--- config.mk ---
export PLATFORM = ihp-sg13g2
export DESIGN_NAME = uart_rx_fifo
export DESIGN_NICKNAME = d
export VERILOG_FILES = /design/src/rtl/uart_rx_fifo.sv
export SDC_FILE = /design/constraint.sdc
export NUM_CORES = 1
export LEC_CHECK = 0
export BUFFER_PORTS_ARGS = -buffer_cell sg13g2_buf_1
export CORE_MARGIN = 25
export CORE_UTILIZATION = 35
export CTS_BUF_LIST = sg13g2_buf_2 sg13g2_buf_4 sg13g2_buf_8
export DETAILED_ROUTE_END_ITERATION = 8
export RECOVER_POWER = 100
export REMOVE_ABC_BUFFERS = 1
export SYNTH_ARGS = -nofsm -noshare
export SYNTH_HDL_FRONTEND = slang
export SYNTH_SLANG_ARGS = --single-unit
--- constraint.sdc ---
create_clock -name clk -period 1.15 [get_ports clk]
set_input_delay 0.1725 -clock clk [delete_from_list [all_inputs] [get_ports clk]]
set_output_delay 0.1725 -clock clk [all_outputs]
set_load 0.01 [all_outputs]
--- src/rtl/uart_rx_fifo.sv ---
// Receive-side FWFT FIFO behind the UART receiver: stores {err, data} per byte, flags occupancy, sticky overrun.
// Optional build macro UART_RX_FIFO_DROP_ERR_EN: discard error bytes and count them in err_cnt instead.
module uart_rx_fifo #(
  parameter int DATA_W = 8,
  parameter int DEPTH  = 8,
  parameter int AF_LVL = 6
) (
  input  logic                     clk,
  input  logic                     rst,
  input  logic [DATA_W-1:0]        rx_data,
  input  logic                     rx_valid,
  input  logic                     rx_err,
  input  logic                     rd_en,
  output logic [DATA_W-1:0]        rd_data,
  output logic                     rd_err,
  output logic                     empty,
  output logic                     full,
  output logic                     almost_full,
  output logic [$clog2(DEPTH):0]   count,
  output logic                     overrun,
  input  logic                     clr_overrun,
  output logic [7:0]               err_cnt
);

  localparam int PTR_W = $clog2(DEPTH);
  localparam int CNT_W = PTR_W + 1;

  logic [DATA_W:0]    r_mem [DEPTH];
  logic [PTR_W-1:0]   r_wr_ptr, r_rd_ptr;
  logic [CNT_W-1:0]   r_count, w_count_nxt;
  logic               r_empty, r_full, r_af, r_overrun;
  logic [DATA_W:0]    r_last;
  logic [DATA_W:0]    w_head;
  logic               w_rd, w_wr, w_drop, w_ovr_set;

`ifdef UART_RX_FIFO_DROP_ERR_EN
  logic [7:0] r_err_cnt;
  assign w_drop = rx_err;
`else
  assign w_drop = 1'b0;
`endif

  // When full, a same-cycle pop frees the slot the write lands in.
  assign w_rd      = rd_en && !r_empty;
  assign w_wr      = rx_valid && !w_drop && (!r_full || w_rd);
  assign w_ovr_set = rx_valid && !w_drop && r_full && !rd_en;

  // NOTE: every signal driven in always_comb gets a default first so no latch is inferred.
  always_comb begin
    w_count_nxt = r_count;
    case ({w_wr, w_rd})
      2'b10:   w_count_nxt = r_count + CNT_W'(1);
      2'b01:   w_count_nxt = r_count - CNT_W'(1);
      default: w_count_nxt = r_count;
    endcase
  end

  // NOTE: the storage array has no reset; contents are only observed behind a valid pointer.
  always_ff @(posedge clk) begin
    if (w_wr) r_mem[r_wr_ptr] <= {rx_err, rx_data};
  end

  // NOTE: sequential state uses non-blocking assignments so all registers update from pre-edge values.
  always_ff @(posedge clk) begin
    if (rst) begin
      r_wr_ptr  <= '0;
      r_rd_ptr  <= '0;
      r_count   <= '0;
      r_empty   <= 1'b1;
      r_full    <= 1'b0;
      r_af      <= 1'b0;
      r_overrun <= 1'b0;
      r_last    <= '0;
    end else begin
      if (w_wr) r_wr_ptr <= r_wr_ptr + PTR_W'(1);
      if (w_rd) begin
        r_rd_ptr <= r_rd_ptr + PTR_W'(1);
        r_last   <= w_head;
      end
      r_count <= w_count_nxt;
      r_empty <= (w_count_nxt == '0);
      r_full  <= (w_count_nxt == CNT_W'(DEPTH));
      r_af    <= (w_count_nxt >= CNT_W'(AF_LVL));
      if (w_ovr_set)        r_overrun <= 1'b1;
      else if (clr_overrun) r_overrun <= 1'b0;
    end
  end

`ifdef UART_RX_FIFO_DROP_ERR_EN
  always_ff @(posedge clk) begin
    if (rst)                                r_err_cnt <= '0;
    else if (rx_valid && rx_err && r_err_cnt != 8'hFF) r_err_cnt <= r_err_cnt + 8'd1;
  end
  assign err_cnt = r_err_cnt;
`else
  assign err_cnt = 8'd0;
`endif

  // Once drained, the outputs keep showing the last entry popped.
  assign w_head      = r_mem[r_rd_ptr];
  assign rd_data     = r_empty ? r_last[DATA_W-1:0] : w_head[DATA_W-1:0];
  assign rd_err      = r_empty ? r_last[DATA_W]     : w_head[DATA_W];
  assign empty       = r_empty;
  assign full        = r_full;
  assign almost_full = r_af;
  assign count       = r_count;
  assign overrun     = r_overrun;

endmodule

* Word level (Yosys, flattened, before mapping) *
Memories as Yosys holds them, arrays and structs flattened. A register that Yosys moved wholly into a read port is not among the register bits.
Cells that the tools add are included.

word-level totals
  flip-flop bits (word level) = 23
  memories = 1
  input bits = 14
  RAM bits = 72
  word-level logic and storage cells = 36
  output and inout port bits = 25

operators by class
  $add $sub $neg = 4
  equal/unequal tests = 3
  muxes and demuxes = 9
  order comparisons = 1
  reductions and logical operators = 10

memories
  name   depth  width  read ports  clocked after memory_dff  write ports  line  source
  r_mem  8      9      1           1                         1            28    logic [DATA_W:0] r_mem [DEPTH];

operators by type and width
  cell                 count
  $mux 8               1
  $pmux 4 s2           1
  $add 3x1->3 const B  2
  $mux 3               2
  $mux 1               5
  $add 4x1->4 const B  1
  $eq 4x4->1 const B   1
  $ge 4x3->1 const B   1
  $logic_and 1x1->1    4
  $logic_not 4->1      1
  $sub 4x1->4 const B  1
  $logic_not 1->1      3
  $eq 2x1->1 const B   1
  $eq 2x2->1 const B   1
  $reduce_bool 2->1    1
  $logic_or 1x1->1     1

* Depth between registers and ports, before layout *
Gate-level depths: netlist of the first run.

  depth after elaboration = 7
  mapped depth = 6

* Least setup slack after synthesis of the first run *
Ideal clock, no wire load.

  path type = reg2out
  from = register with a tool-made name
  to = output port rd_data[0]
  setup slack = -0.018 ns
  arrival time = 0.996 ns
  required time = 0.978 ns
  stages on the path, launching flop included = 6
  path buffers = 2
  cell sequence = dfrbpq_1 > buf_4 > buf_4 > mux4_1 > mux2_1 > mux2_1

RTL lines
  item              line  source
  end: declaration  14    output logic [DATA_W-1:0] rd_data,

==> results of run 1 <==
[stage by stage]
stage | setup TNS, ns | setup WS [ns] | hold WS [ns]
final | -1.65 | -0.187 | 0.132
after global routing | -4.48 | -0.276 | 0.121
after CTS | -1.94 | -0.228 | 0.116
after detailed placement | -1.43 | -0.0571 | 0.295
after global placement | -1.90 | -0.0782 | 0.290
after floorplan | -49.64 | -0.850 | 0.225
[per-layer routing]
metal	up-vias	wire (um)	share of wire, %	track usage (%)
Metal5	-	0	0	0
Metal4	0	113	0.81	0
Metal2	1351	7190	51	10.5
Metal3	22	6700	48	7.75
Metal1	1581	-	-	-
[sequential cells by signal, summed over array words and instances, names as in the netlist, named ones only]
register	cells
r_wr_ptr	3
overrun	1
r_mem	72
empty	1
r_rd_ptr	3
full	1
r_last	9
almost_full	1
count	4
[final timing paths]
path,end,depth (start not counted)
worst max-delay path,rd_data[2],5
worst min register to register,overrun,2
worst min-delay path,overrun,2
worst max register to register,r_mem[7][2],5
[worst register-to-register path, stage delays in order, from the launching register on]
cell      delay, ns
dfrbpq_1       0.19
nand2b_2       0.12
a21oi_1        0.22
nand4_1        0.22
buf_2          0.17
mux2_1         0.15
[what timing repair did]
action | CTS | global route
setup buffers | 2 | 1
gates cloned | 0 | 0
endpoints found under the setup margin | 9 | 45
pin swaps | 0 | 1
gates resized for setup | 3 | 8
[layout by cell type (no fill, tap or decap), drive strengths merged]
cell	count
or2	2
nor3	4
tielo	8
a21o	2
and2	2
nand4	6
dfrbpq	98
and3	2
nor4	4
mux2	94
nand3b	3
tiehi	98
nand2	4
xnor2	2
o21ai	12
nand3	5
buf	94
inv	21
mux4	18
a221oi	3
nor2	30
xor2	3
nand2b	3
a21oi	6
nor2b	2
[final cells by class]
type                       count  area share [%]
clock buffer                  17            3.96
clock inverter                14           0.752
inverter                       7           0.376
multi-input combinational    207            32.9
sequential                    98            47.4
tie                          106            7.59
timing repair buffer          77            7.05
[power by group through the flow]
stage | registers (mW) | clock network, mW | logic, mW
2_1_floorplan | 5.73 | 0 | 0.906
3_3_place_gp | 5.76 | 0 | 1.24
3_5_place_dp | 5.77 | 0 | 1.27
4_1_cts | 5.73 | 2.04 | 1.29
5_1_grt | 5.77 | 2.14 | 1.42
6_report | 5.73 | 1.98 | 1.29
[cell families after synthesis]
group           Yosys count  share of synthesized area (%)
compound gates           23                           2.79
xor+xnor                  5                          0.851
buf+inv                  50                           4.96
flops                    98                           56.3
mux                     112                           28.0
other cells               2                          0.170
simple gates             67                           6.89
==> flow_results.xml, run 1 <==
<?xml version="1.0" encoding="UTF-8"?>
<metrics>
  <group name="power_and_ir_drop">
    <metric name="cellLeakagePower" unit="nW">890</metric>
    <metric name="comb_power_share" unit="%">14.3</metric>
    <metric name="power.switching_fraction" unit="%">17.9</metric>
    <metric name="finalPower" unit="mW">8.99</metric>
    <metric name="pwr-share-clk" unit="%">22.0</metric>
    <metric name="intPower" unit="mW">7.39</metric>
    <metric name="power_density" unit="nW/um^2">887</metric>
    <metric name="power_frac_seq" unit="%">63.7</metric>
    <metric name="vdd_ir_drop_max" unit="uV">5630</metric>
    <metric name="netSwitchingPower" unit="mW">1.61</metric>
  </group>
  <group name="final_layout">
    <metric name="register_area" unit="sq um">4800</metric>
    <metric name="ratio_of_cells_with_drive_above_1_in_the_final_layout" unit="%">9.70</metric>
    <metric name="post-route-util" unit="%">43.1</metric>
    <metric name="layout-area-overhead-vs-synth" unit="%">18.9</metric>
    <metric name="fin_nets" unit="">528</metric>
    <metric name="multi_input_area" unit="sq um">3330</metric>
    <metric name="final_cell_area" unit="sq um">10100</metric>
    <metric name="n_antenna_cell" unit="">0</metric>
    <metric name="fillCellCount" unit="">1386</metric>
    <metric name="finalNonFillerCells" unit="">526</metric>
  </group>
  <group name="worst_setup_path">
    <metric name="path_class" unit="">register to output port</metric>
    <metric name="worst_path_cell_trace" unit="">buf_8, mux4_1, mux2_1, mux2_1, buf_1</metric>
    <metric name="critical_path_arrival" unit="ns">1.16</metric>
    <metric name="largest_stage_delay_worst_path" unit="ns">0.24</metric>
    <metric name="critPathMaxFanout" unit="">8</metric>
    <metric name="cp_data_required_time" unit="ns">0.98</metric>
    <metric name="critical_path.endpoint_type" unit="">output port</metric>
    <metric name="timing.critical_path.mode_cell" unit="">mux2_1</metric>
    <metric name="cp.buffers_inverters" unit="">2</metric>
    <metric name="standard_cell_with_the_maximum_stage_delay_on_the_critical_path" unit="">mux4_1</metric>
    <metric name="reg2reg_slack" unit="ns">-0.02</metric>
    <metric name="crit_family" unit="">multiplexers</metric>
    <metric name="rr_startpoint" unit="">empty</metric>
    <metric name="critPathLaunchType" unit="">register</metric>
  </group>
  <group name="routing">
    <metric name="detailedRoute.firstIterationViolations" unit="">169</metric>
    <metric name="first_pass_iters" unit="">4</metric>
    <metric name="drt.antenna.violating_nets" unit="">0</metric>
    <metric name="remaining_routing_drc_violations" unit="">0</metric>
    <metric name="dr_total_vias" unit="">2954</metric>
    <metric name="routed_via_density" unit="">5.62</metric>
    <metric name="wirelength" unit="um">14000</metric>
    <metric name="routedWlPerCell" unit="um">26.6</metric>
  </group>
  <group name="yosys">
    <metric name="postSynthRegisterBits" unit="">98</metric>
    <metric name="synthesis.instances" unit="">357</metric>
    <metric name="synth_cell_types" unit="">30</metric>
    <metric name="ys_top_cells_by_area" unit="">dfrbpq_1, mux2_1, mux4_1</metric>
    <metric name="synth_sequential_area_ratio" unit="%">56.3</metric>
    <metric name="syn-mean-instance-area" unit="sq um">23.9</metric>
    <metric name="synth_area" unit="sq um">8530</metric>
    <metric name="yosysTopAreaCell" unit="">dfrbpq_1</metric>
    <metric name="synth.most_common_cell" unit="">dfrbpq_1</metric>
    <metric name="synth_common_cells" unit="">dfrbpq_1, mux2_1, nor2_1, buf_1, mux4_1</metric>
    <metric name="synthDominantCellAreaShare" unit="%">56.3</metric>
    <metric name="yosys_most_used_dff" unit="">dfrbpq_1</metric>
    <metric name="yosysWarnings" unit="">1</metric>
  </group>
  <group name="clock_tree">
    <metric name="clk_pin_slew" unit="ns">0.03</metric>
    <metric name="clock_tree.htree_level_count" unit="">4</metric>
    <metric name="clock_tree.buffer_depth" unit="">2</metric>
    <metric name="clock_sink_count" unit="">98</metric>
    <metric name="cts_inserted_buffers" unit="">17</metric>
    <metric name="cts-root-buf" unit="">buf_8</metric>
    <metric name="clk-insertion-delay-late" unit="ns">0.24</metric>
    <metric name="ctsHoldBuffers" unit="">0</metric>
    <metric name="cts_tree" unit="">built</metric>
  </group>
  <group name="sta">
    <metric name="final.min_clock_period" unit="ns">1.34</metric>
    <metric name="timing.fmax" unit="MHz">748</metric>
    <metric name="final-setup-viol-count" unit="">16</metric>
    <metric name="slew_viol_final" unit="">0</metric>
    <metric name="min_period_over_period" unit="%">116</metric>
    <metric name="timing_worst_slew_pin_value" unit="ns">0.237</metric>
    <metric name="finalHoldViolations" unit="">0</metric>
    <metric name="rsz_0062_raised_after_global_routing" unit="">true</metric>
    <metric name="slew_headroom" unit="%">90.5</metric>
    <metric name="setup_ws" unit="ns">-0.187</metric>
    <metric name="timing.clock.skew" unit="ns">0.00952</metric>
    <metric name="drv_fanout" unit="">1</metric>
  </group>
  <group name="floorplanning">
    <metric name="fp.dieW" unit="um">206</metric>
    <metric name="count_of_inserted_tapcells" unit="">0</metric>
    <metric name="floorplan.core_area" unit="sq um">23500</metric>
    <metric name="chipHeight" unit="um">206</metric>
    <metric name="std_cell_rows" unit="">40</metric>
    <metric name="design.die.area" unit="sq um">42500</metric>
    <metric name="start_util" unit="%">36.3</metric>
    <metric name="io-pin-count" unit="">39</metric>
  </group>
  <group name="place">
    <metric name="placed_cells_incl_taps" unit="">492</metric>
    <metric name="dpl.hpwl" unit="um">10400</metric>
    <metric name="numPortBuffers" unit="">30</metric>
    <metric name="place_congestion" unit="">0.523</metric>
    <metric name="placement.cell_area" unit="sq um">9590</metric>
  </group>
  <group name="min_path">
    <metric name="hold_removal_path_class" unit="">input pin to register</metric>
    <metric name="origin_of_the_worst_min_delay_path" unit="">rst</metric>
  </group>
  <group name="outcome">
    <metric name="failed_checks" unit="">max-fanout violations, negative setup slack</metric>
    <metric name="status" unit="">finished with violations</metric>
  </group>
  <group name="global_routing">
    <metric name="grt_pass1_vias" unit="">3205</metric>
    <metric name="globalRoute.totalOverflow" unit="">0</metric>
    <metric name="grt_first_pass_wirelength" unit="um">21200</metric>
    <metric name="pin_count_of_the_biggest_net_entering_global_routing" unit="">17</metric>
    <metric name="gr_util_all_layers" unit="%">4.49</metric>
    <metric name="antenna_found_initial" unit="">0</metric>
  </group>
  <group name="flow_run">
    <metric name="maxCapViolations" unit="">0</metric>
  </group>
</metrics>
Power figures use the tool's default switching activity.
==> run 2, diff against run 1 <==
Settings changed: ABC_AREA set to 1, BUFFER_PORTS_ARGS -buffer_cell sg13g2_buf_1 to -buffer_cell sg13g2_buf_2.
==> flow_results.xml, run 2 <==
<?xml version="1.0" encoding="UTF-8"?>
<metrics>
  <group name="final_layout">
    <metric name="layout_common_cells" unit="">o21ai_1, tiehi, dfrbpq_1</metric>
    <metric name="final_common_cell" unit="">o21ai_1</metric>
    <metric name="fin_nets" unit="">789</metric>
    <metric name="max_flop_register" unit="">r_mem</metric>
    <metric name="ratio_of_cells_with_drive_above_1_in_the_final_layout" unit="%">18.2</metric>
    <metric name="largest_register_ffs" unit="">72</metric>
    <metric name="final_cell_area" unit="sq um">11300</metric>
    <metric name="layout-area-overhead-vs-synth" unit="%">31.3</metric>
    <metric name="n_antenna_cell" unit="">0</metric>
  </group>
  <group name="clock_tree">
    <metric name="cts-root-buf" unit="">buf_8</metric>
    <metric name="cts_tree" unit="">built</metric>
    <metric name="clock_tree.htree_level_count" unit="">4</metric>
    <metric name="cts_inserted_buffers" unit="">17</metric>
    <metric name="clk_pin_slew" unit="ns">0.03</metric>
    <metric name="ctsHoldBuffers" unit="">0</metric>
    <metric name="clock_tree.buffer_depth" unit="">2</metric>
    <metric name="clk-insertion-delay-late" unit="ns">0.23</metric>
    <metric name="clock_sink_count" unit="">98</metric>
  </group>
  <group name="sta">
    <metric name="rsz_0062_raised_after_global_routing" unit="">true</metric>
    <metric name="slew_viol_final" unit="">0</metric>
    <metric name="timing_worst_slew_pin_value" unit="ns">0.250</metric>
    <metric name="final.hold.worst_slack" unit="ns">0.0947</metric>
    <metric name="finalHoldViolations" unit="">0</metric>
    <metric name="timing.fmax" unit="MHz">722</metric>
    <metric name="final.min_clock_period" unit="ns">1.39</metric>
    <metric name="timing.clock.skew" unit="ns">0.00444</metric>
    <metric name="slew_headroom" unit="%">90.0</metric>
    <metric name="drv_fanout" unit="">1</metric>
    <metric name="final-setup-viol-count" unit="">86</metric>
    <metric name="min_period_over_period" unit="%">121</metric>
    <metric name="setup_ws" unit="ns">-0.236</metric>
  </group>
  <group name="power_and_ir_drop">
    <metric name="finalPower" unit="mW">8.99</metric>
    <metric name="power_density" unit="nW/um^2">793</metric>
    <metric name="cellLeakagePower" unit="nW">870</metric>
    <metric name="vdd_ir_drop_max" unit="uV">27900</metric>
  </group>
  <group name="worst_setup_path">
    <metric name="cp.buffers_inverters" unit="">4</metric>
    <metric name="critPathLaunchType" unit="">register</metric>
    <metric name="cp_data_required_time" unit="ns">0.98</metric>
    <metric name="critical_path.endpoint_type" unit="">output port</metric>
    <metric name="crit_family" unit="">compound AO/OA/AOI/OAI gates</metric>
    <metric name="path_class" unit="">register to output port</metric>
    <metric name="critical_path_arrival" unit="ns">1.21</metric>
    <metric name="worst_path_cell_trace" unit="">inv_4, buf_8, buf_2, o21ai_1, o21ai_1, o21ai_1, a21oi_1, buf_2</metric>
    <metric name="timing.critical_path.mode_cell" unit="">o21ai_1</metric>
    <metric name="reg2reg_slack" unit="ns">-0.19</metric>
    <metric name="critPathMaxFanout" unit="">8</metric>
    <metric name="largest_stage_delay_worst_path" unit="ns">0.20</metric>
    <metric name="standard_cell_with_the_maximum_stage_delay_on_the_critical_path" unit="">dfrbpq_2</metric>
  </group>
  <group name="yosys">
    <metric name="synth_sequential_area_ratio" unit="%">55.7</metric>
    <metric name="synthesis.instances" unit="">552</metric>
    <metric name="yosysTopAreaCell" unit="">dfrbpq_1</metric>
    <metric name="synth_area" unit="sq um">8630</metric>
    <metric name="ys_top_cells_by_area" unit="">dfrbpq_1, o21ai_1, nand2_1</metric>
    <metric name="synth_common_cells" unit="">o21ai_1, dfrbpq_1, nand2_1, a21oi_1, inv_1</metric>
    <metric name="postSynthRegisterBits" unit="">98</metric>
    <metric name="yosys_most_used_dff" unit="">dfrbpq_1</metric>
    <metric name="synth_cell_types" unit="">24</metric>
    <metric name="syn-mean-instance-area" unit="sq um">15.6</metric>
    <metric name="synth.most_common_cell" unit="">o21ai_1</metric>
    <metric name="synthDominantCellAreaShare" unit="%">55.7</metric>
    <metric name="yosysWarnings" unit="">1</metric>
  </group>
  <group name="routing">
    <metric name="metal4_routed_wl" unit="um">784</metric>
    <metric name="dr_total_vias" unit="">4244</metric>
    <metric name="detailedRoute.firstIterationViolations" unit="">223</metric>
    <metric name="drt.antenna.violating_nets" unit="">0</metric>
    <metric name="routed_via_density" unit="">5.39</metric>
    <metric name="metal3_wirelength" unit="um">7550</metric>
    <metric name="wirelength" unit="um">17200</metric>
    <metric name="first_pass_iters" unit="">4</metric>
    <metric name="remaining_routing_drc_violations" unit="">0</metric>
    <metric name="metal2Wirelength" unit="um">8900</metric>
    <metric name="routedWlPerCell" unit="um">21.9</metric>
  </group>
  <group name="place">
    <metric name="placement.setup.worst_slack" unit="ns">-0.0616</metric>
    <metric name="placement.cell_area" unit="sq um">10100</metric>
    <metric name="numPortBuffers" unit="">30</metric>
    <metric name="place_congestion" unit="">0.511</metric>
    <metric name="dpl.hpwl" unit="um">12600</metric>
  </group>
  <group name="global_routing">
    <metric name="antenna_found_initial" unit="">0</metric>
    <metric name="grt_first_pass_wirelength" unit="um">25900</metric>
    <metric name="globalRoute.totalOverflow" unit="">0</metric>
    <metric name="pin_count_of_the_biggest_net_entering_global_routing" unit="">17</metric>
    <metric name="grt_pass1_vias" unit="">4062</metric>
    <metric name="gr_util_all_layers" unit="%">5.27</metric>
  </group>
  <group name="floorplanning">
    <metric name="std_cell_rows" unit="">41</metric>
    <metric name="design.die.area" unit="sq um">42800</metric>
    <metric name="io-pin-count" unit="">39</metric>
    <metric name="start_util" unit="%">35.6</metric>
    <metric name="floorplan.core_area" unit="sq um">24300</metric>
    <metric name="chipHeight" unit="um">207</metric>
    <metric name="fp.dieW" unit="um">207</metric>
    <metric name="count_of_inserted_tapcells" unit="">0</metric>
  </group>
  <group name="flow_run">
    <metric name="maxCapViolations" unit="">0</metric>
  </group>
  <group name="outcome">
    <metric name="status" unit="">finished with violations</metric>
    <metric name="failed_checks" unit="">max-fanout violations, negative setup slack</metric>
  </group>
  <group name="min_path">
    <metric name="hold_removal_path_class" unit="">input pin to register</metric>
  </group>
</metrics>
-- run 2: cell count changes in the layout (fill, tap and decap cells not counted), moves of 18 or more --
cell | before | now
inv_1 | 21 | 52
nand2_1 | 4 | 73
nand2b_1 | 2 | 21
o21ai_1 | 12 | 119
mux4_1 | 18 | 0
mux2_1 | 90 | 0
a21oi_1 | 6 | 41
nand2_2 | 0 | 23
buf_2 | 10 | 37
nand3_1 | 5 | 30
buf_8 | 21 | 42
-- run 2: layout make-up --
cell class              count  area, sq um
clock buffers              17          401
clock inverters            14         76.2
fillers                  1465        12900
inverters                  44          261
multi-input cells         367         3270
flip-flops and latches     98         4800
tie cells                 106          769
repair buffers            141         1750
-- run 2: path summary, 6_finish.rpt --
path | startpoint | endpoint | cells after the start
hold / removal | rst | count[2] | 2
hold reg to reg | r_mem[1][8] | r_mem[1][8] | 2
setup reg to reg | empty | r_mem[2][5] | 8
setup / recovery | register | rd_data[1] | 8
-- run 2: power by group --
part,internal [mW],switching [mW]
Combinational,0.656,0.769
Sequential,5.36,0.211
Clock,1.11,0.878
-- run 2: cells by family after synthesis --
family / share of synthesized area [%]
flip-flops: 55.7
XOR/XNOR: 0.168
buffers and inverters: 7.87
AO/OA/AOI/OAI: 17.8
other: 0.168
AND/OR/NAND/NOR: 18.3
-- run 2: through the flow --
stage                     setup TNS [ns]  utilization, %  cells
after floorplan                   -22.12               -    615
after global placement            -0.153            41.8    727
after detailed placement           -1.16            41.8    727
after CTS                          -2.21            44.8    769
after global routing              -22.47            46.7    787
final                              -9.62            46.7    787
-- run 2: routing by layer --
metal | share of wire (%) | global-route usage (%)
Metal3 | 44 | 8.58
Metal5 | 0 | 0
Metal2 | 52 | 12.8
Metal4 | 4.5 | 0.135
-- run 2: timing repair --
action,in CTS,in global routing
setup buffers,11,18
pin swaps,16,21
resized for setup,23,56
setup endpoints to repair,37,75
endpoints found under the hold margin,0,0
